$ cat src/rtl/ballot_controller.sv
// Polling-station ballot controller: sequences officer authorization, one
// candidate choice per voter, vote strobes to the tally block and session close.
module ballot_controller #(
    parameter int TIMEOUT    = 32,
    parameter int MAX_VOTERS = 15
) (
    input  logic       clk,
    input  logic       reset,
    input  logic       open_poll,
    input  logic       close_poll,
    input  logic       voter_auth,
    input  logic       btn_A,
    input  logic       btn_B,
    input  logic       btn_C,
    output logic       vote_A,
    output logic       vote_B,
    output logic       vote_C,
    output logic       ready_led,
    output logic       poll_open,
    output logic       poll_done,
    output logic       err_multi,
    output logic       err_timeout,
    output logic [7:0] ballots_cast
);

    typedef enum logic [2:0] {
        ST_CLOSED,
        ST_IDLE,
        ST_ARMED,
        ST_COMMIT,
        ST_RELEASE,
        ST_FINAL
    } state_t;

    localparam logic [7:0] TIMER_LAST = 8'(TIMEOUT - 1);
    localparam logic [7:0] MAX_COUNT  = 8'(MAX_VOTERS);

    state_t      state_reg, state_next;
    logic        pending_reg, pending_next;
    logic [7:0]  timer_reg, timer_next;
    logic [7:0]  ballots_reg, ballots_next;
    logic [2:0]  sel_reg, sel_next;
    logic        auth_prev_reg;
    logic [2:0]  vote_reg, vote_next;
    logic        ready_reg, open_reg, done_reg;
    logic        err_multi_reg, err_multi_next;
    logic        err_timeout_reg, err_timeout_next;

    logic [2:0]  buttons;
    logic        any_button;
    logic        single_button;
    logic        auth_rise;

    assign buttons       = {btn_A, btn_B, btn_C};
    assign any_button    = |buttons;
    assign single_button = $onehot(buttons);
    assign auth_rise     = voter_auth & ~auth_prev_reg;

    always_comb begin
        state_next       = state_reg;
        pending_next     = pending_reg;
        timer_next       = timer_reg;
        ballots_next     = ballots_reg;
        sel_next         = sel_reg;
        err_multi_next   = 1'b0;
        err_timeout_next = 1'b0;

        case (state_reg)
            ST_CLOSED: begin
                pending_next = 1'b0;
                if (open_poll) begin
                    state_next = ST_IDLE;
                end
            end
            ST_IDLE: begin
                if (close_poll) begin
                    state_next = ST_FINAL;
                end else if (auth_rise && !any_button) begin
                    state_next = ST_ARMED;
                    timer_next = 8'd0;
                end
            end
            ST_ARMED: begin
                if (close_poll) begin
                    pending_next = 1'b1;
                end
                // A valid press beats a timeout expiring in the same cycle
                if (single_button) begin
                    state_next   = ST_COMMIT;
                    sel_next     = buttons;
                    ballots_next = ballots_reg + 8'd1;
                end else if (timer_reg == TIMER_LAST) begin
                    err_timeout_next = 1'b1;
                    state_next = (pending_reg || close_poll) ? ST_FINAL : ST_IDLE;
                end else begin
                    timer_next     = timer_reg + 8'd1;
                    err_multi_next = any_button;
                end
            end
            ST_COMMIT: begin
                if (close_poll) begin
                    pending_next = 1'b1;
                end
                state_next = ST_RELEASE;
            end
            ST_RELEASE: begin
                if (pending_reg || close_poll || ballots_reg == MAX_COUNT) begin
                    state_next = ST_FINAL;
                end else if (!any_button) begin
                    state_next = ST_IDLE;
                end
            end
            ST_FINAL: begin
                state_next = ST_FINAL;
            end
            default: begin
                state_next = ST_CLOSED;
            end
        endcase

        vote_next = (state_next == ST_COMMIT) ? sel_next : 3'b000;
    end

    // Outputs are registered from the next-state decode so they track the state register exactly
    always_ff @(posedge clk or posedge reset) begin
        if (reset) begin
            state_reg       <= ST_CLOSED;
            pending_reg     <= 1'b0;
            timer_reg       <= 8'd0;
            ballots_reg     <= 8'd0;
            sel_reg         <= 3'b000;
            auth_prev_reg   <= 1'b0;
            vote_reg        <= 3'b000;
            ready_reg       <= 1'b0;
            open_reg        <= 1'b0;
            done_reg        <= 1'b0;
            err_multi_reg   <= 1'b0;
            err_timeout_reg <= 1'b0;
        end else begin
            state_reg       <= state_next;
            pending_reg     <= pending_next;
            timer_reg       <= timer_next;
            ballots_reg     <= ballots_next;
            sel_reg         <= sel_next;
            auth_prev_reg   <= voter_auth;
            vote_reg        <= vote_next;
            ready_reg       <= (state_next == ST_ARMED);
            open_reg        <= (state_next == ST_IDLE)   || (state_next == ST_ARMED) ||
                               (state_next == ST_COMMIT) || (state_next == ST_RELEASE);
            done_reg        <= (state_next == ST_FINAL);
            err_multi_reg   <= err_multi_next;
            err_timeout_reg <= err_timeout_next;
        end
    end

    assign vote_A       = vote_reg[2];
    assign vote_B       = vote_reg[1];
    assign vote_C       = vote_reg[0];
    assign ready_led    = ready_reg;
    assign poll_open    = open_reg;
    assign poll_done    = done_reg;
    assign err_multi    = err_multi_reg;
    assign err_timeout  = err_timeout_reg;
    assign ballots_cast = ballots_reg;

endmodule

$ cat config.mk
export PLATFORM = ihp-sg13g2
export DESIGN_NAME = ballot_controller
export DESIGN_NICKNAME = d
export VERILOG_FILES = /design/src/rtl/ballot_controller.sv
export SDC_FILE = /design/constraint.sdc
export NUM_CORES = 1
export LEC_CHECK = 0
export BUFFER_PORTS_ARGS = -buffer_cell sg13g2_buf_2
export CORE_MARGIN = 25
export CORE_UTILIZATION = 30
export DETAILED_ROUTE_END_ITERATION = 10
export PLACE_DENSITY = 0.6
export SYNTH_ARGS = -nofsm -noshare
export SYNTH_HDL_FRONTEND = slang
export SYNTH_SLANG_ARGS = --single-unit
$ cat constraint.sdc
create_clock -name clk -period 1.35 [get_ports clk]
set_input_delay 0.2025 -clock clk [delete_from_list [all_inputs] [get_ports clk]]
set_output_delay 0.2025 -clock clk [all_outputs]
set_load 0.02 [all_outputs]
==> reports/results.tsv, run 1 <==
stage	metric	value	unit
worst_setup_path	end_kind	flip-flop	
yosys	yosysMostFrequentCell	dfrbpq_1	
worst_setup_path	crit_chain	nor2_1 -> and2_1 -> buf_1 -> buf_1 -> and4_1 -> mux2_1	
worst_setup_path	critPathArrivalTime	1270	ps
layout	syn2layout_area_growth	15.99	%
worst_setup_path	ff2ff_setup_slack	180	ps
yosys	yosysWarnings	1	
power_and_ir_drop	sw_frac_of_total	14.30	%
floorplan	io_pins	24	
worst_setup_path	start_kind	flip-flop	
global_routing	antenna_found_initial	0	
global_routing	track_usage	3.214	%
sta	drv_fanout	0	
yosys	synth_seq_area_share	53.74	%
placement	dp_hpwl	3485	µm
worst_setup_path	path_class	reg2reg	
global_routing	metal4_usage	0	%
sta	fmax	853.6	MHz
layout	antenna_cells	0	
route	drtPass1Iterations	4	
clock_tree	clk_pin_slew	40	ps
power_and_ir_drop	switchingPower	230.8	µW
layout	nets	207	
clock_tree	cts_max_level	3	
yosys	synth.distinct_cells	28	
flow_run	cap_viol_max_count	0	
route	wl_per_cell	22.13	µm
yosys	synth_ff_type	dfrbpq_1	
clock_tree	cts_setup_buffers	0	
placement	gp_congestion	0.4616	
sta	slew_headroom	90.43	%
sta	maxSlewViolCount	0	
clock_tree	holdBufCountCts	0	
sta	fin_ws	178.5	ps
power_and_ir_drop	clkPwrFrac	27.9	%
clock_tree	post_cts_resized	0	
global_routing	grtUsagemetal2	8.148	%
yosys	synth.net_count	163	
route	vias	1154	
global_routing	grt_pass1_vias	1208	
floorplan	chipWidth	143.9	µm
floorplan	die_h	143.9	µm
layout	stdcell_count	200	
global_routing	metal3_usage	5.070	%
sta	finalSetupViolCount	0	
route	ant_nets	0	
placement	port_buffers	23	
floorplan	dieArea	20700	µm²
global_routing	grt_max_degree	9	
sta	worstMarginPinSlew	239.9	ps
layout	layout-drive-gt1-share	18.00	%
yosys	synth_area_per_cell	17.06	µm²
clock_tree	cts.sinks	29	
worst_setup_path	critPathRequiredTime	1450	ps
worst_setup_path	cp_max_fo	7	
yosys	synth_common_cells	29 x dfrbpq_1, 13 x inv_1, 12 x nor2_1, 12 x o21ai_1, 11 x nand2_1	
power_and_ir_drop	total_leakage_power	0.3483	µW
min_path	min_path_type	in2reg	
route	wl	4426	µm
sta	period_needed	1172	ps
sta	rsz0062_at_grt	false	
global_routing	busiest_layer	Metal2	
worst_setup_path	cpPeakStageDelay	220	ps
worst_setup_path	critPathSlowestCell	dfrbpq_1	
power_and_ir_drop	peakVddDrop	5.054	mV
worst_setup_path	crit_family	simple AND/OR/NAND/NOR gates	
worst_setup_path	crit_top_cell	buf_1	
floorplan	core-area	8448	µm²
sta	fin_setup_tns	0	ps
clock_tree	cts_tree	built	
clock_tree	numCtsBuffers	9	
clock_tree	cts_buffer_depth	2	
yosys	yosys-top-cells-area	dfrbpq_1 54%, o21ai_1 4.1%, and2_1 3.4%, nor2_1 3.3%, xnor2_1 3.3%	
route	remaining_drc_errors	0	
clock_tree	insertion_delay	220	ps
global_routing	overflow	0	
placement	dp_cells	188	
yosys	yosysTopAreaCellShare	53.74	%
worst_setup_path	path_buf_inv	2	
yosys	synth_cells	155	
outcome	status	complete, no violations	
floorplan	tap-cell-count	0	
yosys	synth_area	2644	µm²
clock_tree	clock-root-buffer	buf_4	
floorplan	num_rows	24	
yosys	ys_ff_latch	29	
power_and_ir_drop	combPwrFrac	2.7	%
sta	hold_violations	0	
route	drt_iter0_drc	79	
power_and_ir_drop	pwr-share-seq	69.3	%
sta	post-route-period-util	86.78	%
floorplan	start_util	31.29	%
power_and_ir_drop	power_density	526.2	nW/µm²
power_and_ir_drop	power.internal	1382	µW
placement	place_ws	72.07	ps
sta	finalClockSkew	4.790	ps
global_routing	grt_pass1_wl	6962	µm
route	viasPerCell	5.770	
yosys	synth_top_cell_by_area	dfrbpq_1	
[layout by cell type, fill, tap and decap left out, types with 4 or more instances in the layout]
cell type / netlist / routed
nand3_1: 8 / 8
nand2_1: 11 / 11
o21ai_1: 12 / 12
and3_1: 5 / 5
xnor2_1: 6 / 6
dfrbpq_1: 29 / 29
buf_1: 4 / 14
inv_1: 13 / 16
a21oi_1: 5 / 5
a21o_1: 4 / 4
buf_4: 1 / 9
and2_1: 10 / 10
nand4_1: 7 / 7
nor2_1: 12 / 12
buf_2: 0 / 24
nand2b_1: 4 / 4
a22oi_1: 4 / 4
[logic make-up (layout without fill, tap and decap cells)]
logic type,count (synthesis),count (layout),share of synthesized area [%]
AO/OA/AOI/OAI,26,26,9.947
XOR/XNOR,9,9,4.942
buffers and inverters,18,63,4.324
flip-flops,29,29,53.74
multiplexers,3,3,2.128
AND/OR/NAND/NOR,70,70,24.92
[cell type report]
type	instances	area, µm²
Clock inverter	3	16.33
Sequential cell	29	1421
Fill cell	554	5382
Timing Repair Buffer	38	319.3
Clock buffer	9	130.6
Multi-Input combinational cell	108	1109
Inverter	13	70.76
[power groups by stage]
stage / clock network [µW] / registers (µW) / logic (µW)
after floorplan: 0 / 1130 / 20.3
after global placement: 0 / 1130 / 44.3
after detailed placement: 0 / 1130 / 44.3
after CTS: 464 / 1120 / 44.8
after global routing: 504 / 1120 / 49.0
final: 451 / 1120 / 43.7
[final timing paths]
kind	from	endpoint	depth (start not counted)
worst max-delay path	state_reg[2]$_DFF_PP0_	timer_reg[5]$_DFFE_PP0P_	6
worst min-delay path	voter_auth	auth_prev_reg$_DFF_PP0_	1
worst max register to register	state_reg[2]$_DFF_PP0_	timer_reg[5]$_DFFE_PP0P_	6
worst min register to register	ballots_cast[3]$_DFFE_PP0P_	ballots_cast[3]$_DFFE_PP0P_	1
max in group asynchronous	reset	ballots_cast[1]$_DFFE_PP0P_	3
min in group asynchronous	reset	timer_reg[0]$_DFFE_PP0P_	2
[worst reg2reg max path: cells and delay by family, from the launching register on]
family / cells / stage delay, ps
buf+inv: 2 / 300
flops: 1 / 220
mux: 1 / 100
simple gates: 3 / 440
[per-stage QoR]
stage / cell area, µm² / hold WS [ps] / total power (µW) / util, %
2_1_floorplan: 2644 / 234.7 / 1152 / -
3_3_place_gp: 2919 / 279.0 / 1175 / 34.56
3_5_place_dp: 2919 / 285.7 / 1175 / 34.56
4_1_cts: 3066 / 72.71 / 1627 / 36.30
5_1_grt: 3066 / 52.56 / 1671 / 36.30
6_report: 3066 / 78.54 / 1614 / 36.30
[metal layers]
metal	vias to the layer above	routed length, µm
Metal3	11	2042
Metal2	497	2340
Metal4	0	43
Metal5	-	0
Metal1	646	-
No activity file was read; power rests on OpenSTA's default activity.
==> run 2, diff against run 1 <==
ABC_AREA = 1   (was not set)
CORE_ASPECT_RATIO = 0.75   (was not set)
==> run 2 against run 1 <==
Net effect:
- clock skew rose by 1.9 ps
- maximum frequency decreased by 2.2%
- worst setup slack lost 27 ps
- area after synthesis increased by 4.0%
- synthesized cell count up 24%
- clock power up 2%
- sequential share of layout area shrank 1.9 points
- via count grew 9.7%
- largest cell class unchanged
- highest routed layer is now Metal5
- critical endpoint is now timer_reg[7]$_DFFE_PP0P_
- non-clock buffer count decreased by 1
- largest power group unchanged
- total power increased by 34%
==> reports/results.tsv, run 2 <==
stage	metric	value	unit
floorplan	chipWidth	160.6	µm
clock_tree	numCtsBuffers	9	
placement	gp_congestion	0.4953	
sta	maxSlewViolCount	0	
outcome	status	complete, no violations	
min_path	min_path_type	in2reg	
yosys	yosys-top-cells-area	dfrbpq_1 52%, nand2_1 15%, nor2_1 7.7%, inv_1 4.0%, a21oi_1 3.0%	
yosys	synth_cells	192	
yosys	yosysWarnings	1	
route	wl	4834	µm
yosys	synth_area_per_cell	14.33	µm²
floorplan	start_util	31.52	%
worst_setup_path	critPathSlowestCell	dfrbpq_1	
min_path	min_from	voter_auth	
worst_setup_path	r2r_cells	10	
sta	post-route-period-util	88.75	%
sta	fmax	834.6	MHz
yosys	ys_ff_latch	29	
worst_setup_path	critPathRequiredTime	1460	ps
worst_setup_path	crit_top_cell	nand2_1	
placement	dp_hpwl	3734	µm
power_and_ir_drop	combPwrFrac	16.5	%
route	wl_metal3	2413	µm
yosys	synth_ff_type	dfrbpq_1	
layout	antenna_cells	0	
layout	syn2layout_area_growth	16.16	%
route	vias	1266	
sta	fin_ws	151.9	ps
worst_setup_path	r2r_start	timer_reg[0]$_DFFE_PP0P_	
yosys	synth_top_cell_by_area	dfrbpq_1	
yosys	synth_seq_area_share	51.65	%
yosys	yosysTopAreaCellShare	51.65	%
yosys	synth_comb_area_leader	simple AND/OR/NAND/NOR gates	
sta	drv_fanout	0	
placement	place_ws	43.37	ps
sta	finalSetupViolCount	0	
worst_setup_path	end_kind	flip-flop	
route	remaining_drc_errors	0	
yosys	yosys.area_share.simple	37.07	%
clock_tree	cts_max_level	3	
route	drt_iter0_drc	39	
worst_setup_path	critPathArrivalTime	1310	ps
sta	fin_setup_tns	0	ps
worst_setup_path	crit_chain	nand3_1 -> nor3_2 -> buf_1 -> nand2_1 -> nor2b_1 -> nand2_1 -> nand2_1 -> nor2_1 -> nand2_1 -> nand2_1	
power_and_ir_drop	total_leakage_power	0.3497	µW
route	wl_metal2	2303	µm
floorplan	die_h	132.9	µm
worst_setup_path	start_kind	flip-flop	
worst_setup_path	path_buf_inv	1	
sta	finalClockSkew	6.723	ps
global_routing	overflow	0	
floorplan	core-area	8725	µm²
yosys	yosysMostFrequentCell	nand2_1	
global_routing	grt_pass1_wl	7711	µm
route	drtPass1Iterations	4	
power_and_ir_drop	sw_frac_of_total	22.30	%
floorplan	io_pins	24	
clock_tree	holdBufCountCts	0	
worst_setup_path	cpPeakStageDelay	230	ps
clock_tree	cts_buffer_depth	2	
layout	final_common_cell	nand2_1	
yosys	synth-xor-area-share	2.111	%
worst_setup_path	cp_max_fo	5	
layout	nets	247	
sta	rsz0062_at_grt	false	
power_and_ir_drop	clkPwrFrac	21.4	%
route	viasPerCell	5.275	
clock_tree	clock-root-buffer	buf_4	
yosys	synth.distinct_cells	21	
placement	port_buffers	23	
layout	mostFrequentLayoutCells	56 x nand2_1, 29 x nor2_1, 29 x dfrbpq_1, 24 x buf_2, 23 x inv_1	
power_and_ir_drop	switchingPower	481.3	µW
yosys	synth_common_cells	56 x nand2_1, 29 x dfrbpq_1, 29 x nor2_1	
power_and_ir_drop	pwr-share-seq	62.1	%
floorplan	num_rows	21	
flow_run	cap_viol_max_count	0	
worst_setup_path	cp-startpoint	timer_reg[0]$_DFFE_PP0P_	
clock_tree	post_cts_resized	0	
layout	layout-drive-gt1-share	20.83	%
sta	holdWs	77.51	ps
yosys	synth_mux_area_share	0	%
yosys	synth_area	2751	µm²
global_routing	grt_max_degree	9	
sta	hold_violations	0	
yosys	synth.net_count	200	
sta	worstMarginPinSlew	252.8	ps
route	ant_nets	0	
power_and_ir_drop	power.internal	1677	µW
route	wl_metal4	109	µm
worst_setup_path	path_class	reg2reg	
clock_tree	insertion_delay	220	ps
power_and_ir_drop	peakVddDrop	5.831	mV
worst_setup_path	crit_cells	10	
sta	slew_headroom	89.92	%
layout	n_fill_cell	604	
sta	period_needed	1198	ps
floorplan	dieArea	21340	µm²
min_path	whs_path_depth	1	
global_routing	track_usage	3.291	%
worst_setup_path	crit_family	simple AND/OR/NAND/NOR gates	
global_routing	antenna_found_initial	0	
clock_tree	clk_pin_slew	40	ps
yosys	synth_compound_gate_area_share	3.760	%
floorplan	tap-cell-count	0	
power_and_ir_drop	power_density	675.5	nW/µm²
global_routing	grt_pass1_vias	1309	
route	wl_per_cell	20.14	µm
clock_tree	cts_tree	built	
clock_tree	cts.sinks	29	
[run 2: cell types whose count changed in the layout (fill, tap and decap cells not counted), sizes merged, moves of 10 or more]
cell,delta
inv,+10
nand2,+50
and2,-10
nor2,+22
o21ai,-11
[run 2: power groups by stage]
stage               logic, µW  registers [µW]  clock network [µW]
floorplan                 222            1370                   0
global placement          359            1350                   0
detailed placement        356            1350                   0
CTS                       360            1340                 478
global route              412            1350                 529
finish                    355            1340                 462
[run 2: final timing paths]
check,endpoint,slack (ps)
worst max-delay path,timer_reg[7]$_DFFE_PP0P_,150
worst min-delay path,auth_prev_reg$_DFF_PP0_,80
worst max register to register,timer_reg[7]$_DFFE_PP0P_,150
worst min register to register,ballots_cast[1]$_DFFE_PP0P_,300
max in group asynchronous,vote_reg[2]$_DFF_PP0_,720
min in group asynchronous,timer_reg[4]$_DFFE_PP0P_,260
[run 2: timing repair]
| action | 4_1_cts | 5_1_grt |
|---|---|---|
| endpoints found under the hold margin | 0 | 0 |
| setup endpoints to repair | 0 | 2 |
| setup buffers | 0 | 5 |
[run 2: logic make-up after synthesis]
logic type             count (synthesis)
AO/OA/AOI/OAI                         11
XOR/XNOR                               4
buffers and inverters                 24
flip-flops                            29
AND/OR/NAND/NOR                      124
[run 2: routing by layer]
layer | vias up | global-route usage [%] | part of all wire [%]
Metal2 | 538 | 7.534 | 48
Metal4 | 2 | 0 | 2.3
Metal1 | 711 | - | -
Metal5 | - | 0 | 0.12
Metal3 | 15 | 5.812 | 50
[run 2: cell type report]
class	count	area, µm²	area share [%]
clock buffers	9	130.6	4.089
clock inverters	3	16.33	0.5111
inverters	23	134.3	4.202
multi-input cells	139	1181	36.97
flip-flops and latches	29	1421	44.46
repair buffers	37	312.1	9.767
[run 2: metrics by stage]
stage / instance area, µm² / utilization [%] / power (µW) / cells
floorplan: 2751 / - / 1595 / 192
global placement: 3012 / 34.52 / 1712 / 223
detailed placement: 3012 / 34.52 / 1711 / 223
CTS: 3159 / 36.20 / 2178 / 235
global route: 3195 / 36.62 / 2289 / 240
finish: 3195 / 36.62 / 2158 / 240
==> run 3, diff against run 2 <==
clock period = 1.19 ns   (was 1.35 ns; I/O delays follow)
==> run 3 against run 2 <==
Net effect:
- routed wire length rose by 4.4%
- combinational power rose by 47%
- register-to-register slack got worse by 90 ps
- clock power grew 12%
- final cell count increased by 15%
- global-route usage is 0.088 points higher
- first-iteration DRC count fell by 15%
- total power up 18%
- core utilization increased by 4.4 points
- non-clock buffer count is 36 higher
==> reports/results.tsv, run 3 (synthesis gave the netlist of run 2 again) <==
stage	metric	value	unit
outcome	status	complete, no violations	
clock_tree	cts_max_level	3	
route	wl	5048	µm
clock_tree	holdBufCountCts	0	
worst_setup_path	cpPeakStageDelay	210	ps
layout	antenna_cells	0	
global_routing	grt_pass1_wl	7920	µm
worst_setup_path	r2r_start	state_reg[0]$_DFF_PP0_	
worst_setup_path	path_class	reg2reg	
layout	nets	283	
worst_setup_path	crit_cells	11	
power_and_ir_drop	combPwrFrac	20.4	%
worst_setup_path	critPathArrivalTime	1230	ps
route	ant_nets	0	
worst_setup_path	reg2reg_to	timer_reg[2]$_DFFE_PP0P_	
floorplan	start_util	31.52	%
sta	finalClockSkew	5.113	ps
worst_setup_path	crit_chain	inv_2 -> nor2_2 -> inv_2 -> nor2_2 -> nand2_2 -> nand2_1 -> nand2_2 -> nor2_2 -> buf_2 -> nand2_2 -> nand2_2	
clock_tree	cts.sinks	29	
floorplan	io_pins	24	
power_and_ir_drop	switchingPower	583.9	µW
clock_tree	clock-root-buffer	buf_4	
clock_tree	insertion_delay	220	ps
power_and_ir_drop	total_leakage_power	0.3341	µW
sta	period_needed	1126	ps
route	remaining_drc_errors	0	
route	drt_iter0_drc	33	
floorplan	dieArea	21340	µm²
global_routing	grt_pass1_vias	1421	
placement	dpl_cell_area	3221	µm²
power_and_ir_drop	p_total	2554	µW
power_and_ir_drop	peakVddDrop	6.511	mV
layout	syn2layout_area_growth	30.28	%
floorplan	num_rows	21	
worst_setup_path	critPathSlowestCell	dfrbpq_2	
sta	drv_fanout	0	
worst_setup_path	cp_max_fo	5	
floorplan	tap-cell-count	0	
sta	hold_violations	0	
placement	gp_congestion	0.4962	
global_routing	antenna_found_initial	0	
worst_setup_path	end_kind	flip-flop	
sta	slew_headroom	88.64	%
sta	fin_ws	64.46	ps
power_and_ir_drop	power.internal	1970	µW
global_routing	overflow	0	
sta	holdWs	49.54	ps
power_and_ir_drop	power_density	712.7	nW/µm²
sta	maxSlewViolCount	0	
global_routing	grt_max_degree	9	
clock_tree	numCtsBuffers	9	
floorplan	chipWidth	160.6	µm
clock_tree	cts_buffer_depth	2	
worst_setup_path	crit_family	simple AND/OR/NAND/NOR gates	
sta	finalSetupViolCount	0	
layout	mostFrequentLayoutCells	44 x nand2_1, 42 x buf_1, 29 x buf_2, 25 x dfrbpq_1, 24 x nor2_1	
floorplan	die_h	132.9	µm
placement	port_buffers	23	
power_and_ir_drop	pwr-share-seq	59.3	%
route	vias	1380	
worst_setup_path	path_buf_inv	3	
route	wl_per_cell	18.29	µm
global_routing	track_usage	3.378	%
route	viasPerCell	5.000	
placement	dp_hpwl	3895	µm
worst_setup_path	endpoint	timer_reg[2]$_DFFE_PP0P_	
sta	rsz0062_at_grt	true	
clock_tree	cts_tree	built	
worst_setup_path	critPathRequiredTime	1290	ps
clock_tree	clk_pin_slew	40	ps
sta	worstMarginPinSlew	284.8	ps
placement	place_ws	-7.716	ps
layout	final_common_cell	nand2_1	
layout	design_area	3583	µm²
power_and_ir_drop	clkPwrFrac	20.3	%
sta	post-route-period-util	94.58	%
sta	fmax	888.5	MHz
worst_setup_path	ff2ff_setup_slack	60	ps
worst_setup_path	start_kind	flip-flop	
floorplan	core-area	8725	µm²
worst_setup_path	r2r_cells	11	
layout	n_fill_cell	567	
worst_setup_path	cp-startpoint	state_reg[0]$_DFF_PP0_	
flow_run	cap_viol_max_count	0	
route	drtPass1Iterations	4	
power_and_ir_drop	sw_frac_of_total	22.86	%
worst_setup_path	crit_top_cell	nand2_2	
min_path	min_path_type	in2reg	
layout	layout-drive-gt1-share	30.07	%
run 3: worst min-delay path by stage:
| stage | cells past startpoint | from | endpoint |
|---|---|---|---|
| after detailed placement | 1 | voter_auth | auth_prev_reg$_DFF_PP0_ |
| final | 1 | voter_auth | auth_prev_reg$_DFF_PP0_ |
| after global routing | 1 | voter_auth | auth_prev_reg$_DFF_PP0_ |
| after global placement | 1 | voter_auth | auth_prev_reg$_DFF_PP0_ |
| after floorplan | 0 | voter_auth | auth_prev_reg$_DFF_PP0_ |
| after CTS | 1 | voter_auth | auth_prev_reg$_DFF_PP0_ |
run 3: layout make-up:
cell class / instances / area [µm²] / area share [%]
Clock inverter: 3 / 16.33 / 0.4557
Sequential cell: 29 / 1428 / 39.85
Inverter: 23 / 141.5 / 3.949
Timing Repair Buffer: 73 / 606.0 / 16.91
Multi-Input combinational cell: 139 / 1261 / 35.19
Clock buffer: 9 / 130.6 / 3.646
run 3: worst reg2reg max path: stages, from the launching register on:
cell and delay [ps]:
dfrbpq_2 210, inv_2 30, nor2_2 90, inv_2 50, nor2_2 100, nand2_2 60, nand2_1 50, nand2_2 80
nor2_2 140, buf_2 120, nand2_2 50, nand2_2 30
run 3: power by group through the flow:
stage	Sequential (µW)	Clock [µW]	Combinational, µW
after floorplan	1560	0	252
after global placement	1520	0	471
after detailed placement	1520	0	470
after CTS	1510	534	475
after global routing	1520	583	592
final	1510	519	522
run 3: routing by layer:
layer	track usage, %	share of wire [%]	routed length [µm]	vias to the layer above
Metal5	0	0	0	-
Metal4	0	1.4	71	0
Metal1	-	-	-	785
Metal2	7.682	49	2458	585
Metal3	6.006	50	2518	10
run 3: per-stage QoR:
stage,instances,TNS [ps],util (%)
2_1_floorplan,192,0,-
3_3_place_gp,250,-15.28,36.91
3_5_place_dp,250,-12.13,36.91
4_1_cts,262,0,38.62
5_1_grt,276,-376.1,41.07
6_report,276,0,41.07
run 3: what timing repair did:
action / in CTS / in global routing
gates resized for setup: 1 / 31
setup buffers: 0 / 14
endpoints found under the hold margin: 0 / 0
endpoints found under the setup margin: 1 / 13
pin swaps: 1 / 14
